This design was run with a modified .lib file in place of the original IHP SG13G2 PDK's. Gate delays, capacitances and power were changed (see the excerpt below), so these are not the results of the original IHP SG13G2. The PDK's .lef, .gds and wire RC files are unchanged.

==> config.mk <==
export PLATFORM = ihp-sg13g2
export DESIGN_NAME = id_word_serializer_flat
export DESIGN_NICKNAME = d
export VERILOG_FILES = /design/src/rtl/id_word_serializer_if.sv /design/src/rtl/id_word_serializer.sv /design/src/flat_wrapper.sv
export SDC_FILE = /design/constraint.sdc
export NUM_CORES = 1
export LEC_CHECK = 0
export BUFFER_PORTS_ARGS = -buffer_cell sg13g2_buf_2
export CAP_MARGIN = 20
export CELL_PAD_IN_SITES_DETAIL_PLACEMENT = 1
export CELL_PAD_IN_SITES_GLOBAL_PLACEMENT = 1
export CORE_AREA = 25 25 88 91
export CTS_BUF_LIST = sg13g2_buf_8
export DETAILED_ROUTE_END_ITERATION = 12
export DIE_AREA = 0 0 113 116
export LIB_FILES = /design/modified/sg13g2_stdcell_typ_1p20V_25C.lib
export PLACE_DENSITY_LB_ADDON = 0.05
export SYNTH_ARGS = -nofsm -noshare
export SYNTH_HDL_FRONTEND = slang
export SYNTH_SLANG_ARGS = --single-unit
export TNS_END_PERCENT = 50
==> constraint.sdc <==
create_clock -name SIM_CLK -period 1.4 [get_ports SIM_CLK]
set_input_delay 0.28 -clock SIM_CLK [delete_from_list [all_inputs] [get_ports SIM_CLK]]
set_output_delay 0.28 -clock SIM_CLK [all_outputs]
set_load 0.05 [all_outputs]
==> src/rtl/id_word_serializer_if.sv <==
`default_nettype none
// ============================================================================
//  Module      : id_word_serializer_if
//  Description : Handshake/status bundle between the ID sampler / LVDA
//                timing logic (master) and the DM word serializer (slave).
//                  DM_IN[WIDTH-1:0] : sampled DM latch bits
//                  LOAD / SHIFT / ABORT : word-time, bit-time and cancel strobes
//                  SDO / SDO_VALID  : serial data bit and its qualifier
//                  BUSY / DONE / OVR: word status back to the controller
//  Revision    : 1.0 - initial release
// ============================================================================
interface id_word_serializer_if #(
  parameter int WIDTH = 6
) ();
  logic [WIDTH-1:0] DM_IN;
  logic             LOAD;
  logic             SHIFT;
  logic             ABORT;
  logic             SDO;
  logic             SDO_VALID;
  logic             BUSY;
  logic             DONE;
  logic             OVR;

  modport master (
    output DM_IN, LOAD, SHIFT, ABORT,
    input  SDO, SDO_VALID, BUSY, DONE, OVR
  );

  modport slave (
    input  DM_IN, LOAD, SHIFT, ABORT,
    output SDO, SDO_VALID, BUSY, DONE, OVR
  );
endinterface
`default_nettype wire

==> src/rtl/id_word_serializer.sv <==
`default_nettype none
// ============================================================================
//  Module      : id_word_serializer
//  Description : Captures the sampled DM latch bits on LOAD and shifts them
//                out MSB-first, one bit per SHIFT strobe, optionally followed
//                by an odd-parity bit. Reports BUSY, a one-cycle DONE pulse
//                and a sticky overrun flag.
//  Ports       : SIM_CLK  - system clock, rising edge
//                SIM_RST  - asynchronous active-low reset
//                bus      - id_word_serializer_if.slave (strobes in, SDO and
//                           status out); all outputs are registered
//  Revision    : 1.0 - initial release
// ============================================================================
module id_word_serializer #(
  parameter int WIDTH  = 6,   // DM bits per word, 2..26
  parameter bit PAR_EN = 1'b1 // append odd-parity bit after the data bits
) (
  input wire logic               SIM_CLK,
  input wire logic               SIM_RST,
  id_word_serializer_if.slave    bus
);

  // Minimum width that holds WIDTH-1 (WIDTH >= 2 keeps this >= 1).
  localparam int                CNT_W    = $clog2(WIDTH);
  localparam logic [CNT_W-1:0]  CNT_LAST = CNT_W'(WIDTH - 1);

  typedef enum logic [1:0] {
    S_IDLE   = 2'd0,
    S_DATA   = 2'd1,
    S_PARITY = 2'd2
  } state_e;

  state_e             state_q, state_d;
  logic [WIDTH-1:0]   shreg_q, shreg_d;
  logic               par_q, par_d;
  logic [CNT_W-1:0]   cnt_q, cnt_d;
  logic               sdo_q, sdo_d;
  logic               sdo_valid_q, sdo_valid_d;
  logic               busy_q, busy_d;
  logic               done_q, done_d;
  logic               ovr_q, ovr_d;

  always_ff @(posedge SIM_CLK or negedge SIM_RST) begin
    if (!SIM_RST) begin
      state_q     <= S_IDLE;
      shreg_q     <= '0;
      par_q       <= 1'b0;
      cnt_q       <= '0;
      sdo_q       <= 1'b0;
      sdo_valid_q <= 1'b0;
      busy_q      <= 1'b0;
      done_q      <= 1'b0;
      ovr_q       <= 1'b0;
    end else begin
      state_q     <= state_d;
      shreg_q     <= shreg_d;
      par_q       <= par_d;
      cnt_q       <= cnt_d;
      sdo_q       <= sdo_d;
      sdo_valid_q <= sdo_valid_d;
      busy_q      <= busy_d;
      done_q      <= done_d;
      ovr_q       <= ovr_d;
    end
  end

  always_comb begin
    state_d     = state_q;
    shreg_d     = shreg_q;
    par_d       = par_q;
    cnt_d       = cnt_q;
    sdo_d       = sdo_q;
    sdo_valid_d = sdo_valid_q;
    busy_d      = busy_q;
    done_d      = 1'b0;
    ovr_d       = ovr_q;

    if (bus.ABORT) begin
      // Cancel wins over LOAD/SHIFT; the overrun history is kept.
      state_d     = S_IDLE;
      shreg_d     = '0;
      cnt_d       = '0;
      sdo_d       = 1'b0;
      sdo_valid_d = 1'b0;
      busy_d      = 1'b0;
    end else begin
      case (state_q)
        S_IDLE: begin
          if (bus.LOAD) begin
            shreg_d     = bus.DM_IN;
            par_d       = ~^bus.DM_IN;
            cnt_d       = '0;
            ovr_d       = 1'b0;
            state_d     = S_DATA;
            sdo_d       = bus.DM_IN[WIDTH-1];
            sdo_valid_d = 1'b1;
            busy_d      = 1'b1;
          end
        end

        S_DATA: begin
          if (bus.LOAD) ovr_d = 1'b1;
          if (bus.SHIFT) begin
            shreg_d = {shreg_q[WIDTH-2:0], 1'b0};
            if (cnt_q == CNT_LAST) begin
              if (PAR_EN) begin
                state_d = S_PARITY;
                sdo_d   = par_q;
              end else begin
                state_d     = S_IDLE;
                cnt_d       = '0;
                done_d      = 1'b1;
                sdo_d       = 1'b0;
                sdo_valid_d = 1'b0;
                busy_d      = 1'b0;
              end
            end else begin
              // The register still holds the current bit in its MSB,
              // so the next bit out is the one just below it.
              sdo_d = shreg_q[WIDTH-2];
              cnt_d = cnt_q + 1'b1;
            end
          end
        end

        S_PARITY: begin
          if (bus.LOAD) ovr_d = 1'b1;
          if (bus.SHIFT) begin
            state_d     = S_IDLE;
            cnt_d       = '0;
            done_d      = 1'b1;
            sdo_d       = 1'b0;
            sdo_valid_d = 1'b0;
            busy_d      = 1'b0;
          end
        end

        default: state_d = S_IDLE;
      endcase
    end
  end

  assign bus.SDO       = sdo_q;
  assign bus.SDO_VALID = sdo_valid_q;
  assign bus.BUSY      = busy_q;
  assign bus.DONE      = done_q;
  assign bus.OVR       = ovr_q;

endmodule
`default_nettype wire

==> src/flat_wrapper.sv <==
// flat-port wrapper written by rule: the top's interface ports become plain ports
module id_word_serializer_flat 
#(
  parameter int WIDTH  = 6,                             
  parameter bit PAR_EN = 1'b1                                             
)
  (SIM_CLK, SIM_RST, bus_DM_IN, bus_LOAD, bus_SHIFT, bus_ABORT, bus_SDO, bus_SDO_VALID, bus_BUSY, bus_DONE, bus_OVR);
  id_word_serializer_if #(.WIDTH(WIDTH)) bus_i ();
  input wire logic SIM_CLK;
  input wire logic SIM_RST;
  input wire logic [$bits(bus_i.DM_IN)-1:0] bus_DM_IN;
  input wire logic [$bits(bus_i.LOAD)-1:0] bus_LOAD;
  input wire logic [$bits(bus_i.SHIFT)-1:0] bus_SHIFT;
  input wire logic [$bits(bus_i.ABORT)-1:0] bus_ABORT;
  output wire logic [$bits(bus_i.SDO)-1:0] bus_SDO;
  output wire logic [$bits(bus_i.SDO_VALID)-1:0] bus_SDO_VALID;
  output wire logic [$bits(bus_i.BUSY)-1:0] bus_BUSY;
  output wire logic [$bits(bus_i.DONE)-1:0] bus_DONE;
  output wire logic [$bits(bus_i.OVR)-1:0] bus_OVR;
  assign bus_i.DM_IN = bus_DM_IN;
  assign bus_i.LOAD = bus_LOAD;
  assign bus_i.SHIFT = bus_SHIFT;
  assign bus_i.ABORT = bus_ABORT;
  assign bus_SDO = bus_i.SDO;
  assign bus_SDO_VALID = bus_i.SDO_VALID;
  assign bus_BUSY = bus_i.BUSY;
  assign bus_DONE = bus_i.DONE;
  assign bus_OVR = bus_i.OVR;
  id_word_serializer #(.WIDTH(WIDTH), .PAR_EN(PAR_EN)) u_core (.SIM_CLK(SIM_CLK), .SIM_RST(SIM_RST), .bus(bus_i));
endmodule
==> ihp-sg13g2_excerpts/config.mk <==
# Excerpt of ihp-sg13g2/config.mk
# A value set with ?= is a default, which the design's own settings replace.
export DONT_USE_CELLS += \
sg13g2_lgcp_1 \
sg13g2_sighold \
sg13g2_slgcp_1 \
sg13g2_dfrbp_2
export MIN_ROUTING_LAYER    ?= Metal2
export MAX_ROUTING_LAYER    ?= Metal5
==> ihp-sg13g2_excerpts/tech.lef <==
# Excerpt of ihp-sg13g2/lef/sg13g2_tech.lef
LAYER Metal1
  TYPE ROUTING ;
  DIRECTION HORIZONTAL ;
  PITCH 0.42 ;
  WIDTH 0.16 ;
END Metal1
LAYER Metal2
  TYPE ROUTING ;
  DIRECTION VERTICAL ;
  PITCH 0.48 ;
  WIDTH 0.20 ;
END Metal2
LAYER Metal3
  TYPE ROUTING ;
  DIRECTION HORIZONTAL ;
  PITCH 0.42 ;
  WIDTH 0.20 ;
END Metal3
LAYER Metal4
  TYPE ROUTING ;
  DIRECTION VERTICAL ;
  PITCH 0.48 ;
  WIDTH 0.20 ;
END Metal4
LAYER Metal5
  TYPE ROUTING ;
  DIRECTION HORIZONTAL ;
  PITCH 0.42 ;
  WIDTH 0.20 ;
END Metal5
# Excerpt of ihp-sg13g2/lef/sg13g2_stdcell.lef
SITE CoreSite
  CLASS CORE ;
  SIZE 0.48 BY 3.78 ;
END CoreSite
==> ihp-sg13g2_excerpts/setRC.tcl <==
# Excerpt of ihp-sg13g2/setRC.tcl
# Resistance in kohm and capacitance in pF, per um of wire. Final timing uses extracted values instead.
set_layer_rc -layer Metal2 -resistance 2.53519E-03 -capacitance 1.69121E-04
set_layer_rc -layer Metal3 -resistance 1.54329E-03 -capacitance 1.82832E-04
set_layer_rc -layer Metal4 -resistance 6.31424E-04 -capacitance 1.66454E-04
set_layer_rc -layer Metal5 -resistance 6.84051E-04 -capacitance 8.57431E-05
set_wire_rc -signal -resistance 2.07259E-03 -capacitance 1.73072E-04
set_wire_rc -clock -resistance 2.48603E-03 -capacitance 1.44812E-04
==> ihp-sg13g2_excerpts/modified/cells.lib <==
/* modified .lib (not the original values) */
/* Excerpt of the modified library that the flow read. It holds, for a selection of cell families,
   the type with the most instances after synthesis of run 1. It also covers part of the worst setup
   path after synthesis of run 1. Delay tables are given for some arcs of that path, cut to the rows
   and columns near its slews and loads. Where several tables fit an arc's edges, the slowest sets
   its delay; tables that set no delay on this path are left out. The other tables are samples, cut
   to their first index points. Everything else is left out. */
/* /design/modified/sg13g2_stdcell_typ_1p20V_25C.lib (modified) */
library (sg13g2_stdcell_typ_1p20V_25C) {
  delay_model : table_lookup;
  capacitive_load_unit (1,pf);
  leakage_power_unit : "1pW";
  time_unit : "1ns";
  voltage_unit : "1V";
  input_threshold_pct_fall : 50;
  input_threshold_pct_rise : 50;
  nom_voltage : 1.2;
  output_threshold_pct_fall : 50;
  output_threshold_pct_rise : 50;
  slew_lower_threshold_pct_fall : 20;
  slew_lower_threshold_pct_rise : 20;
  slew_upper_threshold_pct_fall : 80;
  slew_upper_threshold_pct_rise : 80;
  power_lut_template (POWER_7x7ds1) {
    variable_1 : input_transition_time;
    variable_2 : total_output_net_capacitance;
  }
  lu_table_template (TIMING_DELAY_7x7ds1) {
    variable_1 : input_net_transition;
    variable_2 : total_output_net_capacitance;
  }
  power_lut_template (passive_POWER_7x1ds1) {
    variable_1 : input_transition_time;
  }
  cell (sg13g2_a21oi_1) {
    area : 9.072;
    cell_leakage_power : 103.029;
    pin (Y) {
      direction : "output";
      function : "!((A1*A2)+B1)";
      max_capacitance : 0.3;
      internal_power () {
        related_pin : "B1";
        rise_power (POWER_7x7ds1) {
          index_1 ("0.0186, 0.0966");
          index_2 ("0.001, 0.0234");
          values ( \
            "0.00233707, 0.00280336", \
            "0.00227512, 0.00254401" \
          );
        }
      }
    }
    pin (A1) {
      direction : "input";
      capacitance : 0.00274267;
      rise_capacitance : 0.00271719;
      fall_capacitance : 0.00276815;
    }
    pin (A2) {
      direction : "input";
      capacitance : 0.00277504;
      rise_capacitance : 0.0028172;
      fall_capacitance : 0.00273288;
    }
    pin (B1) {
      direction : "input";
      capacitance : 0.00261924;
      rise_capacitance : 0.00268341;
      fall_capacitance : 0.00255509;
    }
  }
  cell (sg13g2_a221oi_1) {
    area : 14.5152;
    pin (Y) {
      direction : "output";
      function : "!((A1*A2)+(B1*B2)+C1)";
      max_capacitance : 0.3;
      timing () {
        related_pin : "B1";
        timing_sense : negative_unate;
        timing_type : combinational;
        when : "(A1 * !A2 * B2 * !C1)";
        cell_rise (TIMING_DELAY_7x7ds1) {
          index_1 ("0.0186, 0.0966");
          index_2 ("0.001, 0.0234");
          values ( \
            "0.135519, 0.420649", \
            "0.173389, 0.462849" \
          );
        }
      }
    }
    pin (A1) {
      direction : "input";
      capacitance : 0.00269956;
      rise_capacitance : 0.00267654;
      fall_capacitance : 0.00272258;
    }
    pin (A2) {
      direction : "input";
      capacitance : 0.00273225;
      rise_capacitance : 0.00277619;
      fall_capacitance : 0.00268831;
    }
    pin (B1) {
      direction : "input";
      capacitance : 0.00266132;
      rise_capacitance : 0.00265375;
      fall_capacitance : 0.00266889;
    }
    pin (B2) {
      direction : "input";
      capacitance : 0.00274874;
      rise_capacitance : 0.00280758;
      fall_capacitance : 0.00268991;
    }
    pin (C1) {
      direction : "input";
      capacitance : 0.00259887;
      rise_capacitance : 0.00266937;
      fall_capacitance : 0.00252837;
    }
  }
  cell (sg13g2_and2_1) {
    area : 9.072;
    cell_leakage_power : 216.048;
    pin (X) {
      direction : "output";
      function : "(A*B)";
      max_capacitance : 0.3;
      timing () {
        related_pin : "A";
        timing_sense : positive_unate;
        timing_type : combinational;
        cell_rise (TIMING_DELAY_7x7ds1) {
          index_1 ("0.0186, 0.0966, 0.174");
          index_2 ("0.001, 0.0234, 0.039");
          values ( \
            "0.078894, 0.160748, 0.212754", \
            "0.1172, 0.200212, 0.252128", \
            "0.142337, 0.226332, 0.278517" \
          );
        }
      }
    }
    pin (A) {
      direction : "input";
      capacitance : 0.0020849;
      rise_capacitance : 0.00208638;
      fall_capacitance : 0.00208341;
    }
    pin (B) {
      direction : "input";
      capacitance : 0.00207962;
      rise_capacitance : 0.00212339;
      fall_capacitance : 0.00203585;
    }
  }
  cell (sg13g2_buf_1) {
    area : 7.2576;
    cell_leakage_power : 112.523;
    pin (X) {
      direction : "output";
      function : "A";
      max_capacitance : 0.3;
      timing () {
        related_pin : "A";
        timing_sense : positive_unate;
        timing_type : combinational;
        cell_rise (TIMING_DELAY_7x7ds1) {
          index_1 ("0.0186, 0.0966");
          index_2 ("0.001, 0.0234, 0.039");
          values ( \
            "0.0750484, 0.174126, 0.239925", \
            "0.125291, 0.225334, 0.291241" \
          );
        }
      }
    }
    pin (A) {
      direction : "input";
      capacitance : 0.00255763;
      rise_capacitance : 0.00259078;
      fall_capacitance : 0.00252448;
    }
  }
  cell (sg13g2_dfrbpq_1) {
    area : 48.9888;
    cell_leakage_power : 934.244;
    pin (Q) {
      direction : "output";
      function : "IQ";
      max_capacitance : 0.3;
      timing () {
        related_pin : "CLK";
        timing_sense : non_unate;
        timing_type : rising_edge;
        cell_fall (TIMING_DELAY_7x7ds1) {
          index_1 ("0.0186, 0.0966");
          index_2 ("0.001, 0.0234");
          values ( \
            "0.205199, 0.278127", \
            "0.255219, 0.328314" \
          );
        }
      }
    }
    pin (CLK) {
      direction : "input";
      capacitance : 0.00340671;
      rise_capacitance : 0.0036523;
      fall_capacitance : 0.00312018;
      internal_power () {
        rise_power (passive_POWER_7x1ds1) {
          index_1 ("0.0186, 0.0966, 0.174");
          values ( \
            "0.00883744, 0.0085284, 0.00854952" \
          );
        }
      }
    }
    pin (D) {
      direction : "input";
      capacitance : 0.00174613;
      rise_capacitance : 0.00173372;
      fall_capacitance : 0.00175856;
    }
    pin (RESET_B) {
      direction : "input";
      capacitance : 0.00625659;
      rise_capacitance : 0.00626881;
      fall_capacitance : 0.00624641;
    }
    ff (IQ,IQN) {
      clear : "RESET_B'";
      clocked_on : "CLK";
      next_state : "D";
    }
  }
  cell (sg13g2_inv_1) {
    area : 5.4432;
    cell_leakage_power : 55.4428;
    pin (Y) {
      direction : "output";
      function : "!(A)";
      max_capacitance : 0.3;
      timing () {
        related_pin : "A";
        timing_sense : negative_unate;
        timing_type : combinational;
        cell_rise (TIMING_DELAY_7x7ds1) {
          index_1 ("0.0186, 0.0966, 0.174");
          index_2 ("0.001, 0.0234, 0.039");
          values ( \
            "0.0172743, 0.0713134, 0.107635", \
            "0.0334601, 0.106998, 0.144767", \
            "0.0415458, 0.135265, 0.177439" \
          );
        }
      }
    }
    pin (A) {
      direction : "input";
      capacitance : 0.00289612;
      rise_capacitance : 0.00294839;
      fall_capacitance : 0.00284387;
    }
  }
  cell (sg13g2_mux2_1) {
    area : 18.144;
    cell_leakage_power : 386.752;
    pin (X) {
      direction : "output";
      function : "(!S*A0)+(S*A1)";
      max_capacitance : 0.3;
      timing () {
        related_pin : "A0";
        timing_sense : positive_unate;
        timing_type : combinational;
        cell_rise (TIMING_DELAY_7x7ds1) {
          index_1 ("0.0186, 0.0966");
          index_2 ("0.001, 0.0234");
          values ( \
            "0.0800954, 0.151691", \
            "0.1161, 0.188033" \
          );
        }
      }
      internal_power () {
        related_pin : "S";
        rise_power (POWER_7x7ds1) {
          index_1 ("0.0186, 0.0966");
          index_2 ("0.001, 0.0234");
          values ( \
            "0.00644451, 0.00671473", \
            "0.00637966, 0.00663618" \
          );
        }
      }
    }
    pin (A0) {
      direction : "input";
      capacitance : 0.00269713;
      rise_capacitance : 0.00273832;
      fall_capacitance : 0.00265594;
    }
    pin (A1) {
      direction : "input";
      capacitance : 0.00279807;
      rise_capacitance : 0.00283909;
      fall_capacitance : 0.00275705;
    }
    pin (S) {
      direction : "input";
      capacitance : 0.0048988;
      rise_capacitance : 0.00494369;
      fall_capacitance : 0.00485391;
    }
  }
  cell (sg13g2_nand2_1) {
    area : 7.2576;
    cell_leakage_power : 110.494;
    pin (Y) {
      direction : "output";
      function : "!(A*B)";
      max_capacitance : 0.3;
      timing () {
        related_pin : "A";
        timing_sense : negative_unate;
        timing_type : combinational;
        cell_rise (TIMING_DELAY_7x7ds1) {
          index_1 ("0.0186, 0.0966, 0.174");
          index_2 ("0.001, 0.0234");
          values ( \
            "0.0297606, 0.113787", \
            "0.0572543, 0.169662", \
            "0.0709749, 0.213933" \
          );
        }
      }
    }
    pin (A) {
      direction : "input";
      capacitance : 0.00297251;
      rise_capacitance : 0.00301547;
      fall_capacitance : 0.00292955;
    }
    pin (B) {
      direction : "input";
      capacitance : 0.00306746;
      rise_capacitance : 0.00318891;
      fall_capacitance : 0.00294601;
    }
  }
  cell (sg13g2_nor3_1) {
    area : 9.072;
    cell_leakage_power : 131.216;
    pin (Y) {
      direction : "output";
      function : "!(A+B+C)";
      max_capacitance : 0.3;
      timing () {
        related_pin : "A";
        timing_sense : negative_unate;
        timing_type : combinational;
        cell_rise (TIMING_DELAY_7x7ds1) {
          index_1 ("0.0186, 0.0966");
          index_2 ("0.001, 0.0234");
          values ( \
            "0.100564, 0.361039", \
            "0.134065, 0.396909" \
          );
        }
      }
    }
    pin (A) {
      direction : "input";
      capacitance : 0.00267977;
      rise_capacitance : 0.00264342;
      fall_capacitance : 0.00271612;
    }
    pin (B) {
      direction : "input";
      capacitance : 0.00268981;
      rise_capacitance : 0.00268126;
      fall_capacitance : 0.00269837;
    }
    pin (C) {
      direction : "input";
      capacitance : 0.0025799;
      rise_capacitance : 0.0026488;
      fall_capacitance : 0.00251099;
    }
  }
  cell (sg13g2_o21ai_1) {
    area : 9.072;
    cell_leakage_power : 136.771;
    pin (Y) {
      direction : "output";
      function : "!((A1+A2)*B1)";
      max_capacitance : 0.3;
      timing () {
        related_pin : "A2";
        timing_sense : negative_unate;
        timing_type : combinational;
        cell_fall (TIMING_DELAY_7x7ds1) {
          index_1 ("0.0186, 0.0966, 0.174");
          index_2 ("0.001, 0.0234, 0.039");
          values ( \
            "0.0558378, 0.189816, 0.280961", \
            "0.0888432, 0.239612, 0.331935", \
            "0.106885, 0.280666, 0.377365" \
          );
        }
      }
    }
    pin (A1) {
      direction : "input";
      capacitance : 0.00387728;
      rise_capacitance : 0.00398381;
      fall_capacitance : 0.00377076;
    }
    pin (A2) {
      direction : "input";
      capacitance : 0.00384169;
      rise_capacitance : 0.00405667;
      fall_capacitance : 0.00362671;
    }
    pin (B1) {
      direction : "input";
      capacitance : 0.00369107;
      rise_capacitance : 0.00379456;
      fall_capacitance : 0.00358759;
    }
  }
  cell (sg13g2_or2_1) {
    area : 9.072;
    cell_leakage_power : 157.406;
    pin (X) {
      direction : "output";
      function : "(A+B)";
      max_capacitance : 0.3;
    }
    pin (A) {
      direction : "input";
      capacitance : 0.00241938;
      rise_capacitance : 0.00241011;
      fall_capacitance : 0.00242863;
    }
    pin (B) {
      direction : "input";
      capacitance : 0.00225118;
      rise_capacitance : 0.00230198;
      fall_capacitance : 0.00220036;
    }
  }
  cell (sg13g2_or4_1) {
    area : 14.5152;
    pin (X) {
      direction : "output";
      function : "(A+B+C+D)";
      max_capacitance : 0.3;
      timing () {
        related_pin : "C";
        timing_sense : positive_unate;
        timing_type : combinational;
        cell_rise (TIMING_DELAY_7x7ds1) {
          index_1 ("0.174, 0.3294, 0.6408, 1.263");
          index_2 ("0.001, 0.0234");
          values ( \
            "0.131532, 0.201917", \
            "0.169978, 0.243329", \
            "0.222561, 0.303647", \
            "0.291419, 0.388206" \
          );
        }
      }
    }
    pin (A) {
      direction : "input";
      capacitance : 0.00253609;
      rise_capacitance : 0.002549;
      fall_capacitance : 0.00252319;
    }
    pin (B) {
      direction : "input";
      capacitance : 0.00244721;
      rise_capacitance : 0.00248161;
      fall_capacitance : 0.00241282;
    }
    pin (C) {
      direction : "input";
      capacitance : 0.0024151;
      rise_capacitance : 0.00246506;
      fall_capacitance : 0.00236515;
    }
    pin (D) {
      direction : "input";
      capacitance : 0.00233464;
      rise_capacitance : 0.00243684;
      fall_capacitance : 0.00223245;
    }
  }
  cell (sg13g2_xnor2_1) {
    area : 14.5152;
    cell_leakage_power : 286.307;
    pin (Y) {
      direction : "output";
      function : "!(A^B)";
      max_capacitance : 0.3;
    }
    pin (A) {
      direction : "input";
      capacitance : 0.00607153;
      rise_capacitance : 0.00610738;
      fall_capacitance : 0.00603569;
    }
    pin (B) {
      direction : "input";
      capacitance : 0.00549537;
      rise_capacitance : 0.00551838;
      fall_capacitance : 0.00547237;
    }
  }
  cell (sg13g2_xor2_1) {
    area : 14.5152;
    pin (X) {
      direction : "output";
      function : "(A^B)";
      max_capacitance : 0.3;
      timing () {
        related_pin : "B";
        timing_sense : positive_unate;
        timing_type : combinational;
        when : "!A";
        cell_fall (TIMING_DELAY_7x7ds1) {
          index_1 ("0.0186, 0.0966");
          index_2 ("0.001, 0.0234");
          values ( \
            "0.108492, 0.190114", \
            "0.150319, 0.233876" \
          );
        }
      }
    }
    pin (A) {
      direction : "input";
      capacitance : 0.00620489;
      rise_capacitance : 0.00627874;
      fall_capacitance : 0.00613103;
    }
    pin (B) {
      direction : "input";
      capacitance : 0.00554646;
      rise_capacitance : 0.00563411;
      fall_capacitance : 0.00545881;
    }
  }
}
# results with the modified .lib
Use of the excerpt's cells after synthesis of run 1
{"cell": "dfrbpq_1", "count": 15, "area_um2": 734.8}
{"cell": "nand2_1", "count": 12, "area_um2": 87.1}
{"cell": "a21oi_1", "count": 10, "area_um2": 90.7}
{"cell": "mux2_1", "count": 8, "area_um2": 145.2}
{"cell": "o21ai_1", "count": 8, "area_um2": 72.6}
{"cell": "inv_1", "count": 6, "area_um2": 32.7}
{"cell": "xnor2_1", "count": 5, "area_um2": 72.6}
{"cell": "nor3_1", "count": 5, "area_um2": 45.4}
{"cell": "or2_1", "count": 2, "area_um2": 18.1}
{"cell": "buf_1", "count": 2, "area_um2": 14.5}
{"cell": "a221oi_1", "count": 1, "area_um2": 14.5}
{"cell": "or4_1", "count": 1, "area_um2": 14.5}
{"cell": "xor2_1", "count": 1, "area_um2": 14.5}
{"cell": "and2_1", "count": 1, "area_um2": 9.1}
{"cell": "types not in the excerpt (7)", "count": 14, "area_um2": 130.6}
{"cell": "total", "count": 91, "area_um2": 1496.9}

Worst setup path after synthesis of run 1, arc by arc
Ideal clock, no wire load.
{"block": "synth_path_start", "path_type": "register to register", "launch_clk_at_ns": 0.0000}
{"cell": "dfrbpq_1", "arc": "CLK->Q", "edges": "rise->fall", "in_slew_ns": 0.0000, "fanout": 7, "load_cap_pF": 0.0208, "arc_delay_ns": 0.2578}
{"cell": "xor2_1", "arc": "B->X", "edges": "fall->fall", "in_slew_ns": 0.0948, "fanout": 1, "load_cap_pF": 0.0027, "arc_delay_ns": 0.1556}
{"cell": "a221oi_1", "arc": "B1->Y", "edges": "fall->rise", "in_slew_ns": 0.0756, "fanout": 5, "load_cap_pF": 0.0186, "arc_delay_ns": 0.3893}
{"cell": "or4_1", "arc": "C->X", "edges": "rise->rise", "in_slew_ns": 0.4221, "fanout": 2, "load_cap_pF": 0.0081, "arc_delay_ns": 0.2096}
{"cell": "o21ai_1", "arc": "A2->Y", "edges": "rise->fall", "in_slew_ns": 0.0559, "fanout": 1, "load_cap_pF": 0.0018, "arc_delay_ns": 0.0764}
{"block": "synth_capture", "arrival_ns": 1.0887, "t_required_ns": 1.2231, "path_slack_ns": 0.1344}

# results with the modified .lib
==> results.py, run 1 <==
metrics = {
    "status": {
        "outcome": "completed",
    },
    "sta": {
        "setup_ws_ps": 52.2,
        "setup_viol": 0,
        "timing.fmax_ghz": 0.742,
        "slew_viol_final": 0,
        "setup_tns_ps": 0,
        "drv_fanout": 0,
        "rsz0062_at_grt": "true",
        "worstMarginPinSlew_ps": 316,
        "post-route-period-util_pct": 96.3,
        "hold_viol": 0,
        "clock_skew_ps": 4.85,
        "slew_headroom_pct": 87.4,
        "period_needed_ps": 1350,
    },
    "routing": {
        "vias_per_cell": 5.85,
        "drtIter0Drc": 47,
        "firstDrtPassIters": 2,
        "ant_nets": 0,
        "wl_per_cell_um": 25.3,
        "routed_wl_um": 3120,
        "num_vias": 719,
        "remaining_drc_errors": 0,
    },
    "flow_run": {
        "max-cap-violations": 0,
    },
    "layout": {
        "fin_nets": 135,
        "diodes": 0,
        "final_area_um2": 1870,
        "seq_area_um2": 738,
        "fin_util_pct": 46.6,
        "multiInputGateArea_um2": 711,
        "drive_gt1_share_pct": 24.4,
        "fillers": 282,
        "syn_to_final_growth_pct": 24.7,
    },
    "floorplan": {
        "die_area_um2": 13100,
        "die_width_um": 113,
        "pin_count": 16,
        "rows": 17,
        "start_util_pct": 37.3,
        "coreArea_um2": 4010,
        "tap_cells": 0,
        "die_h_um": 116,
    },
    "pwr": {
        "powerDensity_nw_per_um2": 519,
        "cellLeakagePower_nw": 165,
        "internal_power_mw": 0.726,
        "swShare_pct": 25.0,
        "p_comb_share_pct": 13.7,
        "max-vdd-ir-drop_v": 0.00787,
        "clock_power_share_pct": 32.5,
        "p_sw_mw": 0.242,
        "seq_power_share_pct": 53.9,
    },
    "critical_path": {
        "worstPathMaxFanout": 5,
        "setup.worst_path.start_class": "register",
        "crit_type": "register to register",
        "worst-r2r-cell-count": 5,
        "worst_ep_required_time_ps": 1480,
        "critPathArrivalTime_ps": 1420,
        "endpoint_kind": "register",
    },
    "hold_path": {
        "hp-class": "input port to register",
        "holdPathStages": 2,
    },
    "logic_synthesis": {
        "syn_nets": 102,
        "synth-main-ff-cell": "dfrbpq_1",
        "netlist.area_leader.share_pct": 49.1,
        "yosys_warnings": 1,
        "synth-seq-area-share_pct": 49.1,
        "synthDistinctLibCells": 21,
        "synth_most_common_cell": "dfrbpq_1",
        "synth_common_cells": "dfrbpq_1, nand2_1, a21oi_1",
        "syn_area_um2": 1500,
        "synth_seq_cells": 15,
        "synthCells": 91,
        "syn_area_per_cell_um2": 16.4,
        "synth_top_area_cell": "dfrbpq_1",
        "ys_top_cells_by_area": "dfrbpq_1, mux2_1, a21oi_1",
    },
    "global_route": {
        "grt-ovfl-total": 0,
        "antenna_found_initial": 0,
        "grt_pass1_wl_um": 5170,
        "grt_max_degree": 9,
        "track_usage_pct": 3.71,
        "grt_pass1_vias": 823,
    },
    "cts": {
        "cts_hold_buf": 0,
        "root_buffer": "buf_8",
        "cts_tree": "done",
        "clkLatencyLatePin_ps": 230,
        "clk_path_buf_depth": 2,
        "cts.sinks": 15,
        "cts-htree-levels": 2,
        "numCtsBuffers": 5,
        "path_clk_slew_ps": 40,
    },
    "placement": {
        "io_buffer_count": 15,
        "hpwl_um": 2390,
        "placed_cell_area_um2": 1710,
        "place_ws_ps": -71.3,
        "place_congestion": 0.464,
    },
}
[cell families (layout without fill, tap and decap cells)]
kind of cell           after synthesis  in the layout  synth area share, %
AND/OR/NAND/NOR                     34             34                 19.8
buffers and inverters                9             41                 3.76
multiplexers                         8              8                 9.70
AO/OA/AOI/OAI                       19             19                 11.9
XOR/XNOR                             6              6                 5.82
flip-flops                          15             15                 49.1
[worst max-delay path: stages, from the launching register on]
cell and delay, ps:
dfrbpq_2 270, xor2_1 150, a221oi_1 230, buf_2 230, buf_1 140, mux2_1 170
[per-stage QoR]
step	std cells	power (mW)	hold slack, ps
after floorplan	91	0.607	371
after global placement	114	0.657	387
after detailed placement	114	0.658	386
after CTS	120	0.978	299
after global routing	123	1.03	289
final	123	0.968	299
[state kept, by name (all words and copies together), names as in the netlist]
signal,count
u_core.state_q,2
u_core.cnt_q,3
u_core.bus.OVR,1
u_core.par_q,1
u_core.shreg_q,5
u_core.bus.SDO,1
u_core.bus.DONE,1
u_core.bus.SDO_VALID,1
[power groups by stage]
stage	logic (mW)	registers (mW)	clock network (mW)
after floorplan	0.0692	0.537	0
after global placement	0.130	0.527	0
after detailed placement	0.131	0.528	0
after CTS	0.133	0.522	0.323
after global routing	0.149	0.526	0.353
final	0.132	0.521	0.314
[routing by layer]
metal	track usage (%)	vias to the layer above	wire length (um)
Metal4	0	0	9
Metal5	0	-	0
Metal3	5.40	4	1260
Metal2	9.88	326	1840
Metal1	-	389	-
[layout by cell type, fill, tap and decap left out, types with 6 or more instances in the layout]
| master | instances |
|---|---|
| buf_8 | 6 |
| inv_1 | 7 |
| nand2_1 | 12 |
| a21oi_1 | 10 |
| dfrbpq_1 | 13 |
| buf_2 | 19 |
| buf_1 | 9 |
| o21ai_1 | 8 |
| mux2_1 | 8 |
[path summary, 6_finish.rpt]
check                             startpoint  slack (ps)           endpoint
max                        u_core.state_q[0]          50    u_core.cnt_q[0]
min                                bus_ABORT         300  u_core.state_q[1]
max reg2reg                u_core.state_q[0]          50    u_core.cnt_q[0]
min reg2reg                u_core.shreg_q[0]         400  u_core.shreg_q[0]
max in group asynchronous            SIM_RST         700     u_core.bus.SDO
min in group asynchronous            SIM_RST         490  u_core.shreg_q[1]
[timing repair]
item	in CTS	in global routing
resized for setup	2	2
pin swaps	1	4
setup buffers	0	3
gates cloned	0	0
endpoints found under the setup margin	6	9
[layout make-up]
class                   instances  area share (%)
clock inverters                 1           0.292
clock buffers                   5            6.32
inverters                       6            1.75
flip-flops and latches         15            39.6
repair buffers                 29            14.0
multi-input cells              67            38.1
Note: power is estimated with default switching activity, not from simulation.
==> run 2, diff against run 1 <==
--- a/config.mk
+++ b/config.mk
@@ -15,6 +15,7 @@
 export DIE_AREA = 0 0 113 116
 export LIB_FILES = /design/modified/sg13g2_stdcell_typ_1p20V_25C.lib
 export PLACE_DENSITY_LB_ADDON = 0.05
+export RECOVER_POWER = 50
 export SYNTH_ARGS = -nofsm -noshare
 export SYNTH_HDL_FRONTEND = slang
 export SYNTH_SLANG_ARGS = --single-unit
# results with the modified .lib
==> results.py, run 2 (same netlist as run 1, synthesis figures left out) <==
metrics = {
    "layout": {
        "fin_nets": 135,
        "diodes": 0,
        "final_cell_mix": "buf_2, dfrbpq_1, nand2_1",
        "largest_register": "u_core.shreg_q",
        "drive_gt1_share_pct": 22.8,
        "largest_register_ffs": 5,
        "mostFrequentLayoutCell": "buf_2",
        "syn_to_final_growth_pct": 23.5,
        "final_area_um2": 1850,
        "reg.largest.list": "u_core.shreg_q: 5 flops, u_core.cnt_q: 3 flops, u_core.state_q: 2 flops",
        "fillers": 285,
    },
    "status": {
        "outcome": "completed",
    },
    "floorplan": {
        "coreArea_um2": 4010,
        "die_width_um": 113,
        "pin_count": 16,
        "rows": 17,
        "start_util_pct": 37.3,
        "tap_cells": 0,
        "die_h_um": 116,
        "die_area_um2": 13100,
    },
    "global_route": {
        "track_usage_pct": 3.71,
        "grt_pass1_wl_um": 5170,
        "grt_max_degree": 9,
        "antenna_found_initial": 0,
        "grt-ovfl-total": 0,
        "grt_pass1_vias": 823,
    },
    "pwr": {
        "p_sw_mw": 0.242,
        "power.total_mw": 0.966,
        "max-vdd-ir-drop_v": 0.00787,
        "p_comb_share_pct": 13.5,
        "seq_power_share_pct": 54.0,
        "internal_power_mw": 0.724,
        "swShare_pct": 25.0,
        "clock_power_share_pct": 32.5,
        "powerDensity_nw_per_um2": 523,
        "cellLeakagePower_nw": 166,
    },
    "routing": {
        "drtIter0Drc": 44,
        "vias_per_cell": 5.83,
        "routed_wl_um": 3120,
        "wl_per_cell_um": 25.3,
        "num_vias": 717,
        "firstDrtPassIters": 2,
        "ant_nets": 0,
        "remaining_drc_errors": 0,
    },
    "critical_path": {
        "setup.worst_path.start_class": "register",
        "endpoint_kind": "register",
        "worstReg2RegStart": "u_core.state_q[0]",
        "worstPathMaxFanout": 5,
        "worst_ep_required_time_ps": 1480,
        "critPathArrivalTime_ps": 1420,
        "crit_start": "u_core.state_q[0]",
        "crit_type": "register to register",
    },
    "cts": {
        "path_clk_slew_ps": 40,
        "root_buffer": "buf_8",
        "clkLatencyLatePin_ps": 230,
        "cts.sinks": 15,
        "cts-htree-levels": 2,
        "clk_path_buf_depth": 2,
        "cts_hold_buf": 0,
        "cts_tree": "done",
        "numCtsBuffers": 5,
    },
    "sta": {
        "drv_fanout": 0,
        "clock_skew_ps": 4.87,
        "post-route-period-util_pct": 96.3,
        "worstMarginPinSlew_ps": 402,
        "slew_headroom_pct": 84.0,
        "slew_viol_final": 0,
        "rsz0062_at_grt": "true",
        "setup_viol": 0,
        "timing.fmax_ghz": 0.742,
        "hold_viol": 0,
        "period_needed_ps": 1350,
    },
    "placement": {
        "io_buffer_count": 15,
        "hpwl_um": 2390,
        "placed_cell_area_um2": 1710,
        "place_congestion": 0.464,
    },
    "hold_path": {
        "hp-class": "input port to register",
        "worstHoldStart": "bus_ABORT",
    },
    "flow_run": {
        "max-cap-violations": 0,
    },
}
## run 2: cell types whose count changed in the layout (fill, tap and decap cells not counted)
cell,previous run,this run
buf_8,6,5
buf_1,9,11
buf_2,19,18
## run 2: path summary, 6_finish.rpt
path	to	slack [ps]	cells past startpoint
max in group asynchronous	u_core.bus.SDO	220	2
worst max register to register	u_core.cnt_q[0]	50	5
worst max-delay path	u_core.cnt_q[0]	50	5
worst min register to register	u_core.shreg_q[0]	400	1
min in group asynchronous	u_core.shreg_q[1]	650	1
worst min-delay path	u_core.state_q[1]	300	2
## run 2: worst max-delay path, cell delays in order (launching register included)
cell,delay (ps)
dfrbpq_2,270
xor2_1,150
a221oi_1,230
buf_2,230
buf_1,140
mux2_1,170
## run 2: repair_timing
action | in CTS | in global routing
setup endpoints to repair | 6 | 9
pin swaps | 1 | 4
gates resized for setup | 2 | 2
setup buffers | 0 | 3
## run 2: through the flow
stage	std cells	utilization, %	hold slack (ps)	setup slack [ps]	setup TNS, ps
5_1_grt	123	46.1	289	-38.4	-155
6_report	123	46.1	299	52.2	0
4_1_cts	120	45.9	299	1.73	0
3_3_place_gp	114	42.7	387	6.84	0
3_5_place_dp	114	42.7	386	-71.3	-116
2_1_floorplan	91	-	371	134	0
## run 2: layout make-up
class	count	area [um^2]	area share (%)
clock inverter	1	5.44	0.294
timing repair buffer	29	243	13.2
clock buffer	5	118	6.38
multi-input combinational	67	711	38.5
inverter	6	32.7	1.77
sequential	15	738	39.9
## run 2: routing by layer
| layer | vias up | routed length [um] | part of all wire, % | GRT usage (%) |
|---|---|---|---|---|
| Metal1 | 388 | - | - | - |
| Metal2 | 325 | 1840 | 59 | 9.88 |
| Metal3 | 4 | 1270 | 41 | 5.40 |
| Metal4 | 0 | 9 | 0.29 | 0 |
| Metal5 | - | 0 | 0 | 0 |
## run 2: power by group through the flow
stage / sequential (mW) / combinational (mW) / clock, mW
3_3_place_gp: 0.527 / 0.130 / 0
4_1_cts: 0.522 / 0.133 / 0.323
6_report: 0.521 / 0.130 / 0.314
3_5_place_dp: 0.528 / 0.131 / 0
2_1_floorplan: 0.537 / 0.0692 / 0
5_1_grt: 0.526 / 0.147 / 0.353
==> run 3, diff against run 2 <==
--- a/config.mk
+++ b/config.mk
@@ -14,7 +14,7 @@
 export DETAILED_ROUTE_END_ITERATION = 12
 export DIE_AREA = 0 0 113 116
 export LIB_FILES = /design/modified/sg13g2_stdcell_typ_1p20V_25C.lib
-export PLACE_DENSITY_LB_ADDON = 0.05
+export PLACE_DENSITY = 0.67
 export RECOVER_POWER = 50
 export SYNTH_ARGS = -nofsm -noshare
 export SYNTH_HDL_FRONTEND = slang
# results with the modified .lib
==> results.py, run 3 (same netlist as run 1, synthesis figures left out) <==
metrics = {
    "sta": {
        "timing.fmax_ghz": 0.755,
        "setup_tns_ps": 0,
        "hold_viol": 0,
        "period_needed_ps": 1320,
        "slew_headroom_pct": 84.4,
        "clock_skew_ps": 4.79,
        "post-route-period-util_pct": 94.6,
        "slew_viol_final": 0,
        "drv_fanout": 0,
        "setup_viol": 0,
        "worstMarginPinSlew_ps": 392,
    },
    "floorplan": {
        "die_area_um2": 13100,
        "rows": 17,
        "coreArea_um2": 4010,
        "tap_cells": 0,
        "die_h_um": 116,
        "pin_count": 16,
        "die_width_um": 113,
        "start_util_pct": 37.3,
    },
    "critical_path": {
        "setup.worst_path.start_class": "register",
        "crit_type": "register to register",
        "endpoint_kind": "register",
        "worstPathMaxFanout": 6,
        "worst_ep_required_time_ps": 1440,
        "critPathArrivalTime_ps": 1370,
    },
    "placement": {
        "io_buffer_count": 15,
        "place_congestion": 0.487,
        "hpwl_um": 2330,
    },
    "cts": {
        "cts.sinks": 15,
        "numCtsBuffers": 5,
        "clk_path_buf_depth": 2,
        "path_clk_slew_ps": 40,
        "clkLatencyLatePin_ps": 230,
        "root_buffer": "buf_8",
        "cts_tree": "done",
        "cts-htree-levels": 2,
        "cts_hold_buf": 0,
    },
    "routing": {
        "ant_nets": 0,
        "wl_per_cell_um": 25.6,
        "num_vias": 710,
        "firstDrtPassIters": 4,
        "drtIter0Drc": 35,
        "remaining_drc_errors": 0,
        "wl_metal2_um": 1750,
        "routed_wl_um": 3070,
        "dr_wl_metal4_um": 16,
        "wl_metal3_um": 1300,
        "vias_per_cell": 5.92,
    },
    "flow_run": {
        "max-cap-violations": 0,
    },
    "pwr": {
        "max-vdd-ir-drop_v": 0.00398,
        "cellLeakagePower_nw": 167,
        "powerDensity_nw_per_um2": 523,
        "power.total_mw": 0.963,
    },
    "layout": {
        "mostFrequentLayoutCell": "buf_2",
        "fin_nets": 132,
        "largest_register_ffs": 5,
        "diodes": 0,
        "fillers": 289,
        "final_cell_mix": "buf_2, dfrbpq_1, nand2_1",
        "drive_gt1_share_pct": 22.5,
        "reg.largest.list": "u_core.shreg_q: 5 flops, u_core.cnt_q: 3 flops, u_core.state_q: 2 flops",
        "syn_to_final_growth_pct": 23.0,
        "largest_register": "u_core.shreg_q",
    },
    "global_route": {
        "grt-ovfl-total": 0,
        "grt_pass1_vias": 762,
        "grt_pass1_wl_um": 4930,
        "track_usage_pct": 3.71,
        "grt_max_degree": 9,
        "antenna_found_initial": 0,
    },
    "status": {
        "outcome": "completed",
    },
    "hold_path": {
        "hp-class": "input port to register",
    },
}
[run 3: power by group]
| part | switching [mW] | internal, mW |
|---|---|---|
| clock network | 0.142 | 0.169 |
| registers | 0.0178 | 0.505 |
| logic | 0.0787 | 0.0496 |
[run 3: stage by stage]
step	instance area, um^2	worst slack (ps)	hold WS (ps)	utilization, %	std cells
final	1840	75.3	317	45.9	120
after global routing	1840	-6.77	314	45.9	120
after CTS	1830	39.7	307	45.7	117
after detailed placement	1700	-30.9	388	42.5	111
after global placement	1700	12.9	388	42.5	111
after floorplan	1500	134	371	-	91
[run 3: worst paths after layout]
path,from,to,slack [ps],cells after the start
worst min-delay path,bus_ABORT,u_core.bus.SDO_VALID,320,2
worst min register to register,u_core.bus.SDO,u_core.bus.SDO,400,2
max in group asynchronous,SIM_RST,u_core.bus.SDO_VALID,230,2
worst max register to register,u_core.state_q[1],u_core.cnt_q[2],80,5
min in group asynchronous,SIM_RST,u_core.state_q[0],640,1
worst max-delay path,u_core.state_q[1],u_core.cnt_q[2],80,5
[run 3: timing repair]
action,CTS,global route
pin swaps,0,4
resized for setup,2,2
setup buffers,0,3
setup endpoints to repair,2,4
[run 3: layout make-up]
| class | instances | area (um^2) | share of cell area [%] |
|---|---|---|---|
| clock buffers | 5 | 118 | 6.40 |
| clock inverters | 1 | 5.44 | 0.296 |
| inverters | 6 | 32.7 | 1.77 |
| multi-input cells | 67 | 713 | 38.7 |
| flip-flops and latches | 15 | 738 | 40.1 |
| repair buffers | 26 | 234 | 12.7 |
[run 3: per-layer routing]
| layer | vias up | track usage [%] | share of wire [%] |
|---|---|---|---|
| Metal3 | 6 | 5.94 | 42 |
| Metal2 | 323 | 9.21 | 57 |
| Metal5 | - | 0 | 0.23 |
| Metal4 | 2 | 0 | 0.52 |
| Metal1 | 379 | - | - |
[run 3: critical path, cell delays in order (launching register included)]
cell,delay (ps)
dfrbpq_2,300
xor2_1,160
a221oi_1,120
buf_2,200
or4_1,200
o21ai_1,150
